==> src/rtl/decoder_pkg.sv <==
// Shared definitions for the keypad decoder path: FSM encoding, digit geometry
// and the seconds-tens limit used for time validation.
package decoder_pkg;

  typedef enum logic [1:0] {
    IDLE         = 2'd0,
    CAPTURE      = 2'd1,
    WAIT_RELEASE = 2'd2,
    REARM        = 2'd3
  } state_t;

  localparam int NUM_KEYS   = 10;
  localparam int NUM_DIGITS = 4;
  localparam int DIGIT_W    = 4;
  localparam int BCD_W      = NUM_DIGITS * DIGIT_W;
  localparam int COUNT_W    = 3;

  localparam logic [DIGIT_W-1:0] MAX_SEC_TENS = 4'd5;

endpackage

==> src/rtl/key_encoder_10to4.sv <==
// Combinational 10-line one-hot to BCD encoder; o_onehot_ok flags exactly one
// pressed key, otherwise o_code is meaningless.
module key_encoder_10to4
  import decoder_pkg::*;
(
  input  logic [NUM_KEYS-1:0] i_keys,
  output logic [DIGIT_W-1:0]  o_code,
  output logic                o_onehot_ok
);

  logic [3:0] w_hits;

  always_comb begin
    // NOTE: every combinational output gets a default first so no path leaves
    // it unassigned, which would otherwise infer a latch.
    o_code = '0;
    w_hits = '0;
    for (int i = 0; i < NUM_KEYS; i++) begin
      if (i_keys[i]) begin
        o_code = DIGIT_W'(i);
        w_hits = w_hits + 4'd1;
      end
    end
    o_onehot_ok = (w_hits == 4'd1);
  end

endmodule

==> src/rtl/keypad_time_entry.sv <==
// Captures debounced keypad digits into an MM:SS BCD shift buffer and re-arms
// the debouncer with a one-cycle loadn pulse once all keys have been released.
module keypad_time_entry
  import decoder_pkg::*;
#(
  parameter int RELEASE_CYCLES = 4,
  parameter int REL_W          = 3
)
(
  input  logic                clk,
  input  logic                rst,
  input  logic [NUM_KEYS-1:0] keypad,
  input  logic                debounced,
  input  logic                load_en,
  input  logic                clear,
  output logic                loadn,
  output logic [BCD_W-1:0]    bcd_time,
  output logic [COUNT_W-1:0]  digit_count,
  output logic                key_strobe,
  output logic                key_error,
  output logic                time_valid
);

  state_t               r_state;
  state_t               w_state_next;
  logic [REL_W-1:0]     r_rel_cnt;
  logic [REL_W-1:0]     w_rel_cnt_next;
  logic [BCD_W-1:0]     r_bcd_time;
  logic [BCD_W-1:0]     w_bcd_next;
  logic [COUNT_W-1:0]   r_digit_count;
  logic [COUNT_W-1:0]   w_count_next;
  logic                 r_loadn;
  logic                 r_key_strobe;
  logic                 r_key_error;
  logic                 r_time_valid;
  logic                 w_strobe_next;
  logic                 w_error_next;
  logic                 w_accept;
  logic                 w_loadn_next;
  logic                 w_valid_next;
  logic [DIGIT_W-1:0]   w_code;
  logic                 w_onehot_ok;

  key_encoder_10to4 u_encoder (
    .i_keys      (keypad),
    .o_code      (w_code),
    .o_onehot_ok (w_onehot_ok)
  );

  always_comb begin
    w_state_next   = r_state;
    w_rel_cnt_next = '0;
    w_accept       = 1'b0;
    w_error_next   = 1'b0;

    case (r_state)
      IDLE: begin
        if (debounced) w_state_next = CAPTURE;
      end
      CAPTURE: begin
        w_state_next = WAIT_RELEASE;
        if (!w_onehot_ok)
          w_error_next = 1'b1;
        else if (load_en && (r_digit_count < COUNT_W'(NUM_DIGITS)))
          w_accept = 1'b1;
      end
      WAIT_RELEASE: begin
        // The counter is compared after it has been registered, so loadn
        // lands RELEASE_CYCLES+1 cycles after the first released cycle.
        if (r_rel_cnt == REL_W'(RELEASE_CYCLES))
          w_state_next = REARM;
        else if (keypad == '0)
          w_rel_cnt_next = r_rel_cnt + 1'b1;
      end
      REARM: begin
        w_state_next = IDLE;
      end
      default: begin
        w_state_next = IDLE;
      end
    endcase
  end

  always_comb begin
    w_bcd_next    = r_bcd_time;
    w_count_next  = r_digit_count;
    w_strobe_next = 1'b0;

    if (w_accept) begin
      w_bcd_next    = {r_bcd_time[BCD_W-DIGIT_W-1:0], w_code};
      w_count_next  = r_digit_count + 1'b1;
      w_strobe_next = 1'b1;
    end

    // Clear overrides a coincident accept, including its strobe.
    if (clear) begin
      w_bcd_next    = '0;
      w_count_next  = '0;
      w_strobe_next = 1'b0;
    end

    w_valid_next = (w_count_next != '0) &&
                   (w_bcd_next[2*DIGIT_W-1:DIGIT_W] <= MAX_SEC_TENS);
    w_loadn_next = (w_state_next == REARM);
  end

  always_ff @(posedge clk) begin
    // NOTE: sequential state uses non-blocking assignments so every register
    // samples the pre-edge values regardless of statement order.
    if (rst) begin
      r_state       <= IDLE;
      r_rel_cnt     <= '0;
      r_bcd_time    <= '0;
      r_digit_count <= '0;
      r_loadn       <= 1'b0;
      r_key_strobe  <= 1'b0;
      r_key_error   <= 1'b0;
      r_time_valid  <= 1'b0;
    end else begin
      r_state       <= w_state_next;
      r_rel_cnt     <= w_rel_cnt_next;
      r_bcd_time    <= w_bcd_next;
      r_digit_count <= w_count_next;
      r_loadn       <= w_loadn_next;
      r_key_strobe  <= w_strobe_next;
      r_key_error   <= w_error_next;
      r_time_valid  <= w_valid_next;
    end
  end

  assign loadn       = r_loadn;
  assign bcd_time    = r_bcd_time;
  assign digit_count = r_digit_count;
  assign key_strobe  = r_key_strobe;
  assign key_error   = r_key_error;
  assign time_valid  = r_time_valid;

endmodule

==> config.mk <==
export PLATFORM = ihp-sg13g2
export DESIGN_NAME = keypad_time_entry
export DESIGN_NICKNAME = d
export VERILOG_FILES = /design/src/rtl/decoder_pkg.sv /design/src/rtl/key_encoder_10to4.sv /design/src/rtl/keypad_time_entry.sv
export SDC_FILE = /design/constraint.sdc
export NUM_CORES = 1
export LEC_CHECK = 0
export BUFFER_PORTS_ARGS = -buffer_cell sg13g2_buf_2
export CORE_ASPECT_RATIO = 1.4
export CORE_MARGIN = 25
export CORE_UTILIZATION = 30
export DETAILED_ROUTE_END_ITERATION = 10
export SLEW_MARGIN = 20
export SYNTH_ARGS = -nofsm -noshare
export SYNTH_HDL_FRONTEND = slang
export SYNTH_SLANG_ARGS = --single-unit
export TNS_END_PERCENT = 5
==> constraint.sdc <==
create_clock -name clk -period 1.6 [get_ports clk]
set_input_delay 0.24 -clock clk [delete_from_list [all_inputs] [get_ports clk]]
set_output_delay 0.24 -clock clk [all_outputs]
set_load 0.03 [all_outputs]
==> results of run 1 <==
[placed cells by master (no fill, tap or decap), types with 4 or more instances in the layout]
master | netlist | routed
nand3_1 | 9 | 9
xnor2_1 | 6 | 6
mux2_1 | 11 | 11
dfrbpq_1 | 28 | 28
inv_1 | 9 | 9
tiehi | 1 | 28
and2_1 | 23 | 23
nor3_1 | 5 | 5
a21oi_1 | 12 | 12
nor2_1 | 12 | 12
buf_4 | 0 | 5
nor2b_1 | 4 | 4
buf_2 | 0 | 38
buf_1 | 2 | 13
nand2_1 | 7 | 7
mux2_2 | 9 | 9
[worst max-delay path, delay by kind of cell]
kind | cells | cell delay (ps)
multiplexers | 1 | 210
buffers and inverters | 2 | 240
AO/OA/AOI/OAI | 1 | 130
XOR/XNOR | 3 | 440
AND/OR/NAND/NOR | 1 | 170
[state kept, by name, summed over array words and instances, names as in the netlist]
register / cells
bcd_time: 16
digit_count: 3
key_error: 1
key_strobe: 1
loadn: 1
r_rel_cnt: 3
r_state: 2
time_valid: 1
[final cells by class]
type | instances | share of cell area (%)
Sequential cell | 28 | 39.11
Tie cell | 28 | 5.794
Clock buffer | 5 | 2.069
Inverter | 9 | 1.397
Timing Repair Buffer | 52 | 13.19
Multi-Input combinational cell | 120 | 38.44
[cell families after synthesis]
family,after synthesis
AO/OA/AOI/OAI,19
other,1
multiplexers,20
flip-flops,28
XOR/XNOR,9
AND/OR/NAND/NOR,72
buffers and inverters,13
[final timing paths]
kind,to,cells past startpoint,from,slack [ps]
max,bcd_time[11],8,keypad[2],240
min,r_state[1],2,rst,180
max reg2reg,bcd_time[11],6,r_state[1],390
min reg2reg,loadn,1,r_rel_cnt[1],310
[routing by layer]
metal | vias up | share of wire [%] | wire length (um) | global-route usage [%]
Metal1 | 704 | - | - | -
Metal2 | 544 | 60 | 3247 | 10.12
Metal3 | 12 | 39 | 2140 | 4.712
Metal4 | 2 | 0.52 | 28 | 0
Metal5 | - | 0.055 | 3 | 0
[metrics by stage]
step	setup slack [ps]	instance area [sq um]	power, W
final	242.1	3507	0.001310
after global routing	166.8	3507	0.001357
after CTS	251.0	3507	0.001323
after detailed placement	34.22	3435	0.001062
after global placement	69.04	3435	0.001060
after floorplan	201.8	3055	0.001023
[power by group through the flow]
| stage | clock network, W | registers, W | logic [W] |
|---|---|---|---|
| 2_1_floorplan | 0 | 0.000964 | 0.0000582 |
| 3_3_place_gp | 0 | 0.000964 | 0.0000965 |
| 3_5_place_dp | 0 | 0.000964 | 0.0000985 |
| 4_1_cts | 0.000275 | 0.000949 | 0.0000989 |
| 5_1_grt | 0.000296 | 0.000949 | 0.000112 |
| 6_report | 0.000260 | 0.000950 | 0.000100 |
==> results.json, run 1 <==
{
  "hold_path.class": "in -> reg",
  "fmax_mhz": 736.4,
  "seq_area_sq_mm": 0.001372,
  "crit_chain": "buf_2, xor2_1, xor2_1, xnor2_1, nand4_1, a21oi_2, buf_1, mux2_2",
  "globalRouteOverflowTotal": 0,
  "clkSinkCount": 28,
  "drt_iter0_markers": 59,
  "synthXorXnorAreaFrac_pct": 4.569,
  "gp_congestion": 0.5064,
  "clk_pin_slew_ps": 50,
  "diodes": 0,
  "grt_usage_pct": 3.525,
  "worst_setup_path_end_kind": "flip-flop",
  "synth_top_cell_by_area": "dfrbpq_1",
  "synth_seq_cells": 28,
  "die_h_um": 165.5,
  "worst_pin_slew_ps": 299.2,
  "hpwl_mm": 4.538,
  "yosysUniqueCellTypes": 28,
  "pwr-share-seq_pct": 72.5,
  "final_cells": 242,
  "cts_root_buf": "buf_4",
  "synth_mux_area_share_pct": 13.26,
  "cp_data_required_time_ps": 1680,
  "multi_input_area_sq_mm": 0.001348,
  "finClkSkew_ps": 7.963,
  "wire_per_inst_um": 22.39,
  "yosys.area_share.simple_pct": 22.65,
  "start_util_pct": 30.90,
  "cp_max_fo": 6,
  "htreeDepth": 2,
  "drive_gt1_share_pct": 23.55,
  "cts_made_buffers": 5,
  "layout.nets": 259,
  "dp_cells": 237,
  "grt_pass1_vias": 1295,
  "drt_first_pass_iters": 4,
  "p_int_w": 0.001104,
  "tritoncts": "done",
  "finalHoldViolations": 0,
  "clkPwrFrac_pct": 19.8,
  "port_buffers": 37,
  "rows": 30,
  "power.switching_w": 0.0002053,
  "synth_flop_cell": "dfrbpq_1",
  "p_per_area_mw_per_mm2": 373.5,
  "cts_resized": 0,
  "synth_area_leaders": "dfrbpq_1, and2_1, mux2_1",
  "dieWidth_um": 132.5,
  "synth_top_area_share_pct": 47.97,
  "wl_mm": 5.419,
  "syn2layout_area_growth_pct": 22.65,
  "p_sw_share_pct": 15.68,
  "drv_fanout": 0,
  "clockBufferDepth": 2,
  "taps": 0,
  "fin_crit_ps": 1358,
  "ys_seq_area_share_pct": 47.97,
  "synth_compound_area_share_pct": 6.662,
  "fill_cells": 620,
  "pwr-share-comb_pct": 7.6,
  "die-area_sq_mm": 0.02193,
  "antenna_found_initial": 0,
  "whs_ps": 183.5,
  "status": "finished, final reports clean",
  "avgSynthCellArea_sq_um": 17.65,
  "maxSlewViolCount": 0,
  "cpPeakStageDelay_ps": 210,
  "grt_max_degree": 9,
  "utilization_pct": 37.90,
  "critical_path_class": "in -> reg",
  "floorplan.io_pins": 38,
  "synth_comb_area_leader": "simple AND/OR/NAND/NOR gates",
  "path_common_cell": "xor2_1",
  "post-cts-setup-buffer-count": 0,
  "arrival_ps": 1440,
  "vias": 1262,
  "coreArea_sq_mm": 0.009253,
  "ant_nets": 0,
  "yosysMostFrequentCell": "dfrbpq_1",
  "drc": 0,
  "yosysWarnings": 1,
  "syn-cell-area_sq_mm": 0.002859,
  "start_kind": "primary input",
  "fin_setup_tns_ps": 0,
  "grt_pass1_wl_mm": 8.496,
  "period_share_pct": 84.87,
  "setup-violations-final": 0,
  "clock_latency_ps": 200,
  "hold_buffers": 0,
  "p_leak_nw": 368.9,
  "peakVddDrop_uv": 1880,
  "yosys-top-cells-count": "dfrbpq_1, and2_1, a21oi_1, nor2_1, mux2_1",
  "cap_violations": 0,
  "rsz0062_at_grt": "false",
  "max-slew-margin-rel_pct": 88.07,
  "vias_per_cell": 5.215,
  "slowest_stage": "mux2_2",
  "synth_cells": 162
}
Power figures use the tool's default switching activity.
==> run 2, diff against run 1 <==
clock period = 1.3 ns   (was 1.6 ns; I/O delays follow)
==> run 2 against run 1 <==
Against the previous run:
- utilization rose by 1.3 points
- setup slack got worse by 160 ps
- non-clock buffer count rose by 14
- sequential power rose by 23%
- clock power rose by 23%
- via count rose by 0.87%
- critical path type unchanged
- power rose by 24%
- sequential cell count did not move
- clock skew fell by 1.5 ps
- first-iteration DRC count fell by 44%
==> results.json, run 2 (synthesis gave the netlist of run 1 again) <==
{
  "cts_resized": 0,
  "gp_congestion": 0.5001,
  "cap_violations": 0,
  "wire_per_inst_um": 21.27,
  "cp_max_fo": 8,
  "p_leak_nw": 362.1,
  "drt_first_pass_iters": 4,
  "status": "finished, final reports clean",
  "peakVddDrop_uv": 2728,
  "fin_crit_ps": 1216,
  "vias_per_cell": 4.973,
  "antenna_found_initial": 0,
  "grt_pass1_vias": 1329,
  "tritoncts": "done",
  "start_kind": "primary input",
  "dieWidth_um": 132.5,
  "arrival_ps": 1290,
  "layout.nets": 273,
  "rsz0062_at_grt": "false",
  "period_share_pct": 93.51,
  "critical_path_class": "in -> reg",
  "cts_made_buffers": 5,
  "grt_max_degree": 9,
  "max-slew-margin-rel_pct": 90.44,
  "coreArea_sq_mm": 0.009253,
  "globalRouteOverflowTotal": 0,
  "wl_mm": 5.445,
  "worst_setup_path_end_kind": "flip-flop",
  "worst_pin_slew_ps": 239.7,
  "vias": 1273,
  "taps": 0,
  "hpwl_mm": 4.595,
  "maxSlewViolCount": 0,
  "drv_fanout": 0,
  "finalWorstSetupSlack_ps": 84.42,
  "drt_iter0_markers": 33,
  "die-area_sq_mm": 0.02193,
  "hold_buffers": 0,
  "p_per_area_mw_per_mm2": 446.2,
  "cts_root_buf": "buf_4",
  "clk_pin_slew_ps": 50,
  "grt_usage_pct": 3.618,
  "drc": 0,
  "fmax_mhz": 822.7,
  "dpl_worst_slack_ps": -129.1,
  "syn2layout_area_growth_pct": 26.90,
  "clkSinkCount": 28,
  "clock_latency_ps": 200,
  "diodes": 0,
  "start_util_pct": 30.90,
  "setup-violations-final": 0,
  "final_cell_mix": "buf_2, dfrbpq_1, tiehi, buf_1, and2_1",
  "final_cells": 256,
  "dp_cells": 251,
  "htreeDepth": 2,
  "finClkSkew_ps": 6.501,
  "finalHoldViolations": 0,
  "ant_nets": 0,
  "rows": 30,
  "port_buffers": 37,
  "drive_gt1_share_pct": 23.44,
  "floorplan.io_pins": 38,
  "final_common_cell": "buf_2",
  "cp_data_required_time_ps": 1380,
  "hold_path.class": "in -> reg",
  "largest_reg_flops": 16,
  "grt_pass1_wl_mm": 8.596,
  "clockBufferDepth": 2,
  "die_h_um": 165.5
}
run 2: path summary, 6_finish.rpt:
| path | from | endpoint | slack (ps) | depth (start not counted) |
|---|---|---|---|---|
| setup / recovery | keypad[0] | bcd_time[13] | 80 | 9 |
| setup reg to reg | r_state[1] | bcd_time[9] | 120 | 6 |
| hold reg to reg | r_rel_cnt[0] | r_rel_cnt[0] | 320 | 1 |
| hold / removal | rst | r_state[1] | 150 | 2 |
run 2: area by class of cell:
class,count,area [sq um]
Inverter,9,48.99
Sequential cell,28,1372
Fill cell,615,5625
Tie cell,28,203.2
Clock buffer,5,72.58
Timing Repair Buffer,66,584.2
Multi-Input combinational cell,120,1348
run 2: through the flow:
| stage | util [%] | area [sq um] | power [W] | TNS (ps) | hold WS [ps] |
|---|---|---|---|---|---|
| after floorplan | - | 3055 | 0.001258 | -200.2 | 247.7 |
| after global placement | 38.43 | 3556 | 0.001315 | -1974 | 291.1 |
| after detailed placement | 38.43 | 3556 | 0.001317 | -2302 | 307.6 |
| after CTS | 39.22 | 3629 | 0.001631 | 0 | 143.4 |
| after global routing | 39.22 | 3629 | 0.001681 | 0 | 135.2 |
| final | 39.22 | 3629 | 0.001619 | 0 | 151.8 |
run 2: report_power, final:
part	total (W)	switching (W)	internal (W)
sequential	0.00117	0.00000249	0.00117
combinational	0.000131	0.0000735	0.0000577
clock	0.000319	0.000176	0.000142
run 2: timing repair:
action	in CTS	in global routing
hold endpoints to repair	0	0
endpoints found under the setup margin	0	8
setup buffers	0	0
run 2: worst max-delay path: stages:
cell     delay [ps]
buf_2            60
xnor2_1         120
xor2_1          170
buf_1           110
a21oi_1          50
nor4_2          180
a21oi_2         150
buf_8           120
mux2_1          140
run 2: routing by layer:
layer	vias up	wire, um	part of all wire (%)	global-route usage (%)
Metal1	734	-	-	-
Metal2	534	3280	60	10.07
Metal3	5	2134	39	5.067
Metal4	0	30	0.55	0
Metal5	-	0	0	0
==> run 3, diff against run 2 <==
ABC_AREA = 0   (was default)
CORE_MARGIN = 20   (was 25)
GPL_TIMING_DRIVEN = 0   (was default)
==> run 3 against run 2 <==
Against the previous run:
- the run now ends with setup timing unresolved
- sequential cell count unchanged
- via count up 0.16%
- largest cell class unchanged
- critical path type unchanged
- highest routed layer unchanged
- count of clock-buffer cells in the layout unchanged
- largest power group unchanged
- critical path depth up 2
==> results.json, run 3 (synthesis gave the netlist of run 1 again) <==
{
  "die-area_sq_mm": 0.01905,
  "max-slew-margin-rel_pct": 91.62,
  "peakVddDrop_uv": 2150,
  "p_per_area_mw_per_mm2": 425.4,
  "final_cells": 251,
  "setup-violations-final": 18,
  "r2r_start": "r_state[1]",
  "cts_made_buffers": 5,
  "finalWorstSetupSlack_ps": -67.64,
  "grt_util_metal2_pct": 11.28,
  "fmax_mhz": 731.2,
  "hpwl_mm": 4.098,
  "syn2layout_area_growth_pct": 34.39,
  "dieWidth_um": 122.5,
  "ff2ff_path_depth": 8,
  "vias": 1275,
  "p_leak_nw": 341.3,
  "maxSlewViolCount": 0,
  "wl_mm": 5.461,
  "diodes": 0,
  "clk_pin_slew_ps": 50,
  "pwr-share-comb_pct": 9.2,
  "drv_fanout": 0,
  "grt_most_used_layer": "Metal2",
  "gp_congestion": 0.5164,
  "fill_cells": 574,
  "grt_util_metal4_pct": 0,
  "port_buffers": 37,
  "wire_per_inst_um": 21.76,
  "rsz0062_at_grt": "true",
  "utilization_pct": 42.71,
  "start_util_pct": 31.78,
  "worst_setup_path_end_kind": "flip-flop",
  "clkSinkCount": 28,
  "hold_path.class": "in -> reg",
  "clockBufferDepth": 2,
  "grt_usage_pct": 3.995,
  "worstHoldStart": "rst",
  "antenna_found_initial": 0,
  "layout.nets": 268,
  "metal2Wirelength_mm": 3.254,
  "violations": "setup timing",
  "htreeDepth": 2,
  "min_to": "r_state[1]",
  "cp_max_fo": 3,
  "drc": 0,
  "grt_pass1_wl_mm": 8.330,
  "grt_pass1_vias": 1306,
  "r2r_end": "bcd_time[5]",
  "ant_nets": 0,
  "cpPeakStageDelay_ps": 200,
  "stdcell_area_sq_mm": 0.003843,
  "use_metal3_pct": 5.531,
  "status": "finished, violations left",
  "path_common_cell": "buf_1",
  "final_cell_mix": "buf_2, dfrbpq_1, tiehi, and2_1, buf_1",
  "pwr-share-seq_pct": 71.5,
  "metal3WireLength_mm": 2.139,
  "vias_per_cell": 5.080,
  "worst_pin_slew_ps": 210.1,
  "r2r_setup_slack_ps": 60,
  "finClkSkew_ps": 1.295,
  "arrival_ps": 1450,
  "drive_gt1_share_pct": 24.70,
  "globalRouteOverflowTotal": 0,
  "cp_top_family": "XOR/XNOR gates",
  "period_share_pct": 105.2,
  "power.switching_w": 0.0002514,
  "cts_root_buf": "buf_4",
  "final_common_cell": "buf_2",
  "dpl_cell_area_sq_mm": 0.003427,
  "p_sw_share_pct": 15.38,
  "cap_violations": 0,
  "largest_reg_flops": 16,
  "cp_num_buf_inv": 5,
  "drt_first_pass_iters": 4,
  "coreArea_sq_mm": 0.008998,
  "fin_crit_ps": 1368,
  "cp_data_required_time_ps": 1380,
  "rows": 29,
  "clock_latency_ps": 190,
  "clkPwrFrac_pct": 19.2,
  "crit_chain": "buf_16, xnor2_1, xor2_1, xnor2_1, nand4_1, buf_1, buf_1, buf_1, buf_2, a21oi_2, mux2_1",
  "dp_cells": 231,
  "tritoncts": "done",
  "start_kind": "primary input",
  "whs_ps": 144.2,
  "slowest_stage": "xor2_1",
  "taps": 0,
  "grt_max_degree": 9,
  "floorplan.io_pins": 38,
  "die_h_um": 155.5,
  "p_int_w": 0.001383,
  "metal4_length_um": 67,
  "finalHoldViolations": 0,
  "critical_path_class": "in -> reg",
  "drt_iter0_markers": 30,
  "hold_depth": 2
}
==> run 3: layout make-up <==
cell class	instances	area (sq um)	share of cell area, %
flip-flops and latches	28	1372	35.69
multi-input cells	120	1359	35.36
repair buffers	58	727.6	18.93
tie cells	28	203.2	5.288
clock buffers	5	72.58	1.889
plain buffers	3	59.88	1.558
inverters	9	48.99	1.275
==> run 3: routing by layer <==
layer | up-vias | share of wire [%]
Metal3 | 18 | 39
Metal2 | 534 | 60
Metal5 | - | 0
Metal1 | 723 | -
Metal4 | 0 | 1.2
==> run 3: what timing repair did <==
action | in CTS | in global routing
resized for setup | 14 | 6
endpoints found under the setup margin | 17 | 22
hold buffers | 0 | 0
hold endpoints to repair | 0 | 0
setup buffers | 14 | 5
pin swaps | 7 | 8
==> run 3: worst max-delay path by stage <==
stage | startpoint | to | slack (ps) | depth (start not counted)
2_1_floorplan | keypad[3] | digit_count[0] | -20 | 8
3_3_place_gp | keypad[3] | bcd_time[4] | -260 | 9
3_5_place_dp | keypad[3] | bcd_time[4] | -830 | 11
4_1_cts | keypad[3] | bcd_time[4] | -60 | 11
5_1_grt | keypad[0] | bcd_time[5] | -160 | 10
6_report | keypad[0] | digit_count[1] | -70 | 11
==> run 3: through the flow <==
step / TNS [ps] / worst slack [ps] / power (W)
2_1_floorplan: -200.2 / -22.36 / 0.001258
3_3_place_gp: -4254 / -257.8 / 0.001296
3_5_place_dp: -11580 / -834.7 / 0.001301
4_1_cts: -580.6 / -58.78 / 0.001632
5_1_grt: -2703 / -164.5 / 0.001687
6_report: -716.2 / -67.64 / 0.001635
==> run 3: power by group through the flow <==
stage	logic (W)	clock network (W)	registers, W
floorplan	0.0000716	0	0.00119
global placement	0.000110	0	0.00119
detailed placement	0.000115	0	0.00119
CTS	0.000134	0.000330	0.00117
global route	0.000166	0.000353	0.00117
finish	0.000151	0.000315	0.00117
